===== config.mk =====
export PLATFORM = ihp-sg13g2
export DESIGN_NAME = fifo_flat
export DESIGN_NICKNAME = d
export VERILOG_FILES = /design/src/rtl/fifo_if.sv /design/src/rtl/fifo.sv /design/src/flat_wrapper.sv
export SDC_FILE = /design/constraint.sdc
export NUM_CORES = 1
export LEC_CHECK = 0
export ABC_AREA = 1
export BUFFER_PORTS_ARGS = -buffer_cell sg13g2_buf_1
export CAP_MARGIN = 20
export CELL_PAD_IN_SITES_DETAIL_PLACEMENT = 2
export CELL_PAD_IN_SITES_GLOBAL_PLACEMENT = 2
export CORE_UTILIZATION = 42
export CTS_BUF_LIST = sg13g2_buf_8 sg13g2_buf_16
export DETAILED_ROUTE_END_ITERATION = 7
export PLACE_DENSITY_LB_ADDON = 0.1
export SYNTH_ARGS = -nofsm -noshare
export SYNTH_HDL_FRONTEND = slang
export SYNTH_SLANG_ARGS = --single-unit

===== constraint.sdc =====
create_clock -name i_clk -period 1.6 [get_ports i_clk]
set_input_delay 0 -clock i_clk [delete_from_list [all_inputs] [get_ports i_clk]]
set_output_delay 0 -clock i_clk [all_outputs]
set_load 0.01 [all_outputs]

===== src/rtl/fifo_if.sv =====
// Producer/consumer handshake bundle for the circular FIFO.
// A word moves on a rising edge only when valid and ready are both high; valid never waits on ready.
interface fifo_if #(
    parameter int FIFO_WIDTH = 18
);
    logic                  i_wr_valid;
    logic                  o_wr_ready;
    logic [FIFO_WIDTH-1:0] i_wr_data;
    logic                  o_rd_valid;
    logic                  i_rd_ready;
    logic [FIFO_WIDTH-1:0] o_rd_data;

    modport master (
        output i_wr_valid, i_wr_data, i_rd_ready,
        input  o_wr_ready, o_rd_valid, o_rd_data
    );

    modport slave (
        input  i_wr_valid, i_wr_data, i_rd_ready,
        output o_wr_ready, o_rd_valid, o_rd_data
    );
endinterface


===== src/rtl/fifo.sv =====
// Circular FIFO with show-ahead read data; pointers carry one extra wrap bit
// so full and empty are told apart without a separate counter.
module fifo #(
    parameter int FIFO_WIDTH = 18,
    parameter int FIFO_SIZE  = 4
) (
    input  logic                 i_clk,
    input  logic                 i_rst,
    fifo_if.slave                bus,
    output logic                 o_full,
    output logic                 o_empty,
    output logic [FIFO_SIZE:0]   o_count,
    output logic                 o_overflow,
    output logic                 o_underflow
);
    localparam int DEPTH = 1 << FIFO_SIZE;

    logic [FIFO_WIDTH-1:0] r_mem [DEPTH];
    logic [FIFO_SIZE:0]    r_wr_ptr;
    logic [FIFO_SIZE:0]    r_rd_ptr;
    logic                  r_overflow;
    logic                  r_underflow;

    logic                  w_full;
    logic                  w_empty;
    logic                  w_wr_en;
    logic                  w_rd_en;

    assign w_empty = (r_wr_ptr == r_rd_ptr);
    assign w_full  = (r_wr_ptr[FIFO_SIZE] != r_rd_ptr[FIFO_SIZE]) &&
                     (r_wr_ptr[FIFO_SIZE-1:0] == r_rd_ptr[FIFO_SIZE-1:0]);
    assign w_wr_en = bus.i_wr_valid && !w_full;
    assign w_rd_en = bus.i_rd_ready && !w_empty;

    always_ff @(posedge i_clk or posedge i_rst) begin
        if (i_rst) begin
            r_wr_ptr    <= '0;
            r_rd_ptr    <= '0;
            r_overflow  <= 1'b0;
            r_underflow <= 1'b0;
        end else begin
            if (w_wr_en) r_wr_ptr <= r_wr_ptr + 1'b1;
            if (w_rd_en) r_rd_ptr <= r_rd_ptr + 1'b1;
            r_overflow  <= bus.i_wr_valid && w_full;
            r_underflow <= bus.i_rd_ready && w_empty;
        end
    end

    // Storage is deliberately not reset; it is only observable through r_rd_ptr.
    always_ff @(posedge i_clk) begin
        if (w_wr_en && !i_rst) r_mem[r_wr_ptr[FIFO_SIZE-1:0]] <= bus.i_wr_data;
    end

    assign bus.o_wr_ready = !w_full;
    assign bus.o_rd_valid = !w_empty;
    assign bus.o_rd_data  = r_mem[r_rd_ptr[FIFO_SIZE-1:0]];

    assign o_full      = w_full;
    assign o_empty     = w_empty;
    assign o_count     = r_wr_ptr - r_rd_ptr;
    assign o_overflow  = r_overflow;
    assign o_underflow = r_underflow;
endmodule

===== src/flat_wrapper.sv =====
// flat-port wrapper written by rule: the top's interface ports become plain ports
module fifo_flat 
#(
    parameter int FIFO_WIDTH = 18,
    parameter int FIFO_SIZE  = 4
)
  (i_clk, i_rst, o_full, o_empty, o_count, o_overflow, o_underflow, bus_i_wr_valid, bus_i_wr_data, bus_i_rd_ready, bus_o_wr_ready, bus_o_rd_valid, bus_o_rd_data);
  fifo_if #(.FIFO_WIDTH(FIFO_WIDTH)) bus_i ();
  input  logic i_clk;
  input  logic i_rst;
  output logic o_full;
  output logic o_empty;
  output logic [FIFO_SIZE:0] o_count;
  output logic o_overflow;
  output logic o_underflow;
  input wire logic [$bits(bus_i.i_wr_valid)-1:0] bus_i_wr_valid;
  input wire logic [$bits(bus_i.i_wr_data)-1:0] bus_i_wr_data;
  input wire logic [$bits(bus_i.i_rd_ready)-1:0] bus_i_rd_ready;
  output wire logic [$bits(bus_i.o_wr_ready)-1:0] bus_o_wr_ready;
  output wire logic [$bits(bus_i.o_rd_valid)-1:0] bus_o_rd_valid;
  output wire logic [$bits(bus_i.o_rd_data)-1:0] bus_o_rd_data;
  assign bus_i.i_wr_valid = bus_i_wr_valid;
  assign bus_i.i_wr_data = bus_i_wr_data;
  assign bus_i.i_rd_ready = bus_i_rd_ready;
  assign bus_o_wr_ready = bus_i.o_wr_ready;
  assign bus_o_rd_valid = bus_i.o_rd_valid;
  assign bus_o_rd_data = bus_i.o_rd_data;
  fifo #(.FIFO_WIDTH(FIFO_WIDTH), .FIFO_SIZE(FIFO_SIZE)) u_core (.i_clk(i_clk), .i_rst(i_rst), .bus(bus_i), .o_full(o_full), .o_empty(o_empty), .o_count(o_count), .o_overflow(o_overflow), .o_underflow(o_underflow));
endmodule

==> run metrics <==
most frequently used flop master after synthesis sg13g2_dfrbpq_1; sum of internal, switching and leakage power 35500 uW; kind of end point of the critical path register; cell count after placement 2372; count of inserted tapcells 0; required time of the worst setup path 1.81 ns; Power per Cell Area 975 nW/um2; Yosys warnings 1; wire length on Metal4 1.60 mm; max-capacitance violation count 0; Antenna Violating Nets Remaining 0; final critical-path setup slack 0.0152 ns; Critical Path, Cell by Cell buf_1 > xnor2_1 > nand2_2 > nor3_2 > nor3_2 > buf_2 > buf_2 > nand3_1 > buf_2 > buf_8 > nand2_1 > nand2_1; crit path time final 1.58 ns; worst slew margin relative to its limit 86.8%; post-synthesis share of cell area spent on and, or, nand and nor gates 36.9%; Worst-path clk slew 0.03 ns; leftover overflow at the end of global routing 0; number of sinks on the clock net 300; setup repair after global routing missed its margin yes; period utilisation layout 99.1%; Achievable Freq 0.631 GHz; residual DRC count 0; routed length per instance 35.4 um; number of standard cells in the layout, taps in and fillers out 2466; leakage power figure 2.23 uW; count of buffers inserted at the top-level ports 50; number of levels in the clock H-tree 3; total Metal3 wirelength after detailed routing 37.6 mm; Setup-failing EPs final 0; starting utilization of the core area 42.9%; Setup crit start kind register; number of nets in the layout 2487; antenna violations before repair 0; Max Root-Sink Buffers 3; CP Launch Point u_core.r_rd_ptr[1]; clock tree from TritonCTS done; Post-Place Cell Area 32700 um2; number of global-route vias before repair 15600; R2R Setup Slk 0.02 ns; dominant combinational cell family by area after synthesis simple AND/OR/NAND/NOR gates; R2R cell count 12; final count of hold timing violations 0; final-layout fill cell count 4372; total number of vias 14700; post-synth top area cell sg13g2_dfrbpq_1; routability congestion estimate from global placement 0.455; DRT Pass-1 Iters 4; die boundary height 301 um; via/cell ratio 5.96; sequential fraction of the synthesis area 49.6%; number of register bits inferred by synthesis 300; clock root cell sg13g2_buf_8; slew of the pin with the lowest slew margin 0.332 ns; Area Growth Syn to Fin 22.9%; skew final 0.00933 ns; slowest library cell on the worst path sg13g2_dfrbpq_2; most common cell type on the critical path sg13g2_buf_2; Synth Cell Area 29600 um2; total clock buffers created by CTS 47; die area 90400 um2; number of inserted diodes 0; Critical Setup Path Class reg2reg; dpl hpwl 64.0 mm; number of cells produced by synthesis 1905; most instantiated library cell after synthesis sg13g2_nand2_1; commonest cells in the netlist sg13g2_nand2_1 (451), sg13g2_nand3_1 (443), sg13g2_dfrbpq_1 (300), sg13g2_nand2_2 (203), sg13g2_nand2b_1 (117); r2r endpoint u_core.r_mem[3][8]; sum of routed wire segments on Metal2 48.1 mm; standard-cell row count 69; core region area 69100 um2; outcome finished, final reports clean; number of distinct library cells after synthesis 24; die outline width 301 um; Avg Cell Area, Syn 15.6 um2; Critical Path AT 1.80 ns; post-route cell area 36400 um2; overall routing resource usage 12.4%; Compound-Gate Fraction of Synth Area 4.00%; Iter 0 DRT Violations 787; origin of the critical flop-to-flop path u_core.r_rd_ptr[1]; number of max-slew violations in the final report 0; Clock Latency Late Sink 0.33 ns; Total Wirelength 87.3 mm; number of ports placed on the die boundary 51; xor-xnor portion of the synthesized cell area 0.784%; worst setup timing slack at the placement stage -0.0363 ns; class of the tightest hold or removal check in2reg; max-fanout violation count 0; peak supply drop 0.0199 V; Post-Route Utilization 52.7%; top cell type's share of synthesized area 49.6%; proportion of layout cells with a drive suffix above 1 20.0%; stage delay of the slowest cell on the critical path 0.22 ns; global-route wire length before repair 127 mm; mux contribution to synthesized area 0%; destination of the critical timing path u_core.r_mem[3][8]; largest cells by area after synthesis sg13g2_dfrbpq_1 (50%), sg13g2_nand3_1 (14%), sg13g2_nand2_1 (11%); largest fanout of any net on the critical path 8; largest net degree at the start of global routing 9
cell usage in the layout, fill, tap and decap left out, types with 7 or more instances in the layout:
cell type	synthesis	layout
sg13g2_nand2_2	203	210
sg13g2_buf_16	10	53
sg13g2_o21ai_1	30	30
sg13g2_tiehi	1	288
sg13g2_xnor2_1	14	14
sg13g2_inv_1	23	20
sg13g2_a21oi_2	0	7
sg13g2_dlygate4sd3_1	0	17
sg13g2_dfrbpq_1	300	297
sg13g2_buf_4	22	41
sg13g2_nor2_1	27	23
sg13g2_a22oi_1	18	18
sg13g2_buf_8	32	62
sg13g2_buf_1	110	190
sg13g2_nand2_1	451	444
sg13g2_nand3_1	443	443
sg13g2_nand2b_1	117	116
sg13g2_a21oi_1	60	53
sg13g2_buf_2	15	99
sg13g2_a221oi_1	12	12
what timing repair did:
| action | CTS | global route |
|---|---|---|
| pin swaps | 7 | 38 |
| endpoints found under the hold margin | 37 | 0 |
| gates resized for setup | 67 | 123 |
| endpoints found under the setup margin | 56 | 268 |
| hold buffers | 17 | 0 |
| setup buffers | 5 | 23 |
registers in the layout, indices dropped and copies added, names as in the netlist:
signal              count
u_core.o_underflow      1
u_core.r_wr_ptr         5
u_core.o_overflow       1
u_core.r_rd_ptr         5
u_core.r_mem          288
power breakdown:
part / switching, uW / internal [uW] / total [uW]
Sequential: 1340 / 14900 / 16300
Combinational: 7330 / 5500 / 12800
Clock: 2360 / 4040 / 6400
Total: 11000 / 24400 / 35500
worst max-delay path: cells and delay by family, from the launching register on:
| family | cells | cell delay [ns] |
|---|---|---|
| buf+inv | 5 | 0.57 |
| flops | 1 | 0.22 |
| xor+xnor | 1 | 0.13 |
| simple gates | 6 | 0.52 |
metal layers:
metal	part of all wire [%]	global-route usage (%)	vias up
Metal3	43	19.9	257
Metal2	55	30.5	7120
Metal1	-	-	7320
Metal4	1.8	0.226	4
Metal5	0.018	0	-
how the worst min path moves through the flow:
stage                 startpoint             endpoint  slack [ns]  cells past startpoint
2_1_floorplan     bus_i_rd_ready   u_core.o_underflow        0.09                      1
3_3_place_gp      bus_i_rd_ready   u_core.o_underflow        0.20                      2
3_5_place_dp      bus_i_rd_ready   u_core.o_underflow        0.19                      2
4_1_cts        bus_i_wr_data[10]  u_core.r_mem[3][10]       0.004                      3
5_1_grt        bus_i_wr_data[16]  u_core.r_mem[3][16]        0.01                      3
6_report       bus_i_wr_data[10]  u_core.r_mem[5][10]        0.03                      3
cell type report:
cell class                 instances  area [um2]  area share (%)
clock buffer                      49        2030            5.57
clock inverter                     1        10.9          0.0299
inverter                          23         149           0.409
multi-input combinational       1392       12400            34.2
sequential                       300       14700            40.4
tie                              288        2090            5.74
timing repair buffer             413        4990            13.7
cells by family after synthesis:
logic type | after synthesis
AO/OA/AOI/OAI | 120
XOR/XNOR | 16
buffers and inverters | 212
flip-flops | 300
other | 1
AND/OR/NAND/NOR | 1256
metrics by stage:
stage,TNS [ns],hold slack [ns]
after CTS,-0.0594,0.00413
after detailed placement,-0.0363,0.189
after global routing,-3.69,0.0130
after floorplan,0,0.0901
after global placement,0,0.196
final,0,0.0342
(Power assumes the default switching activity.)
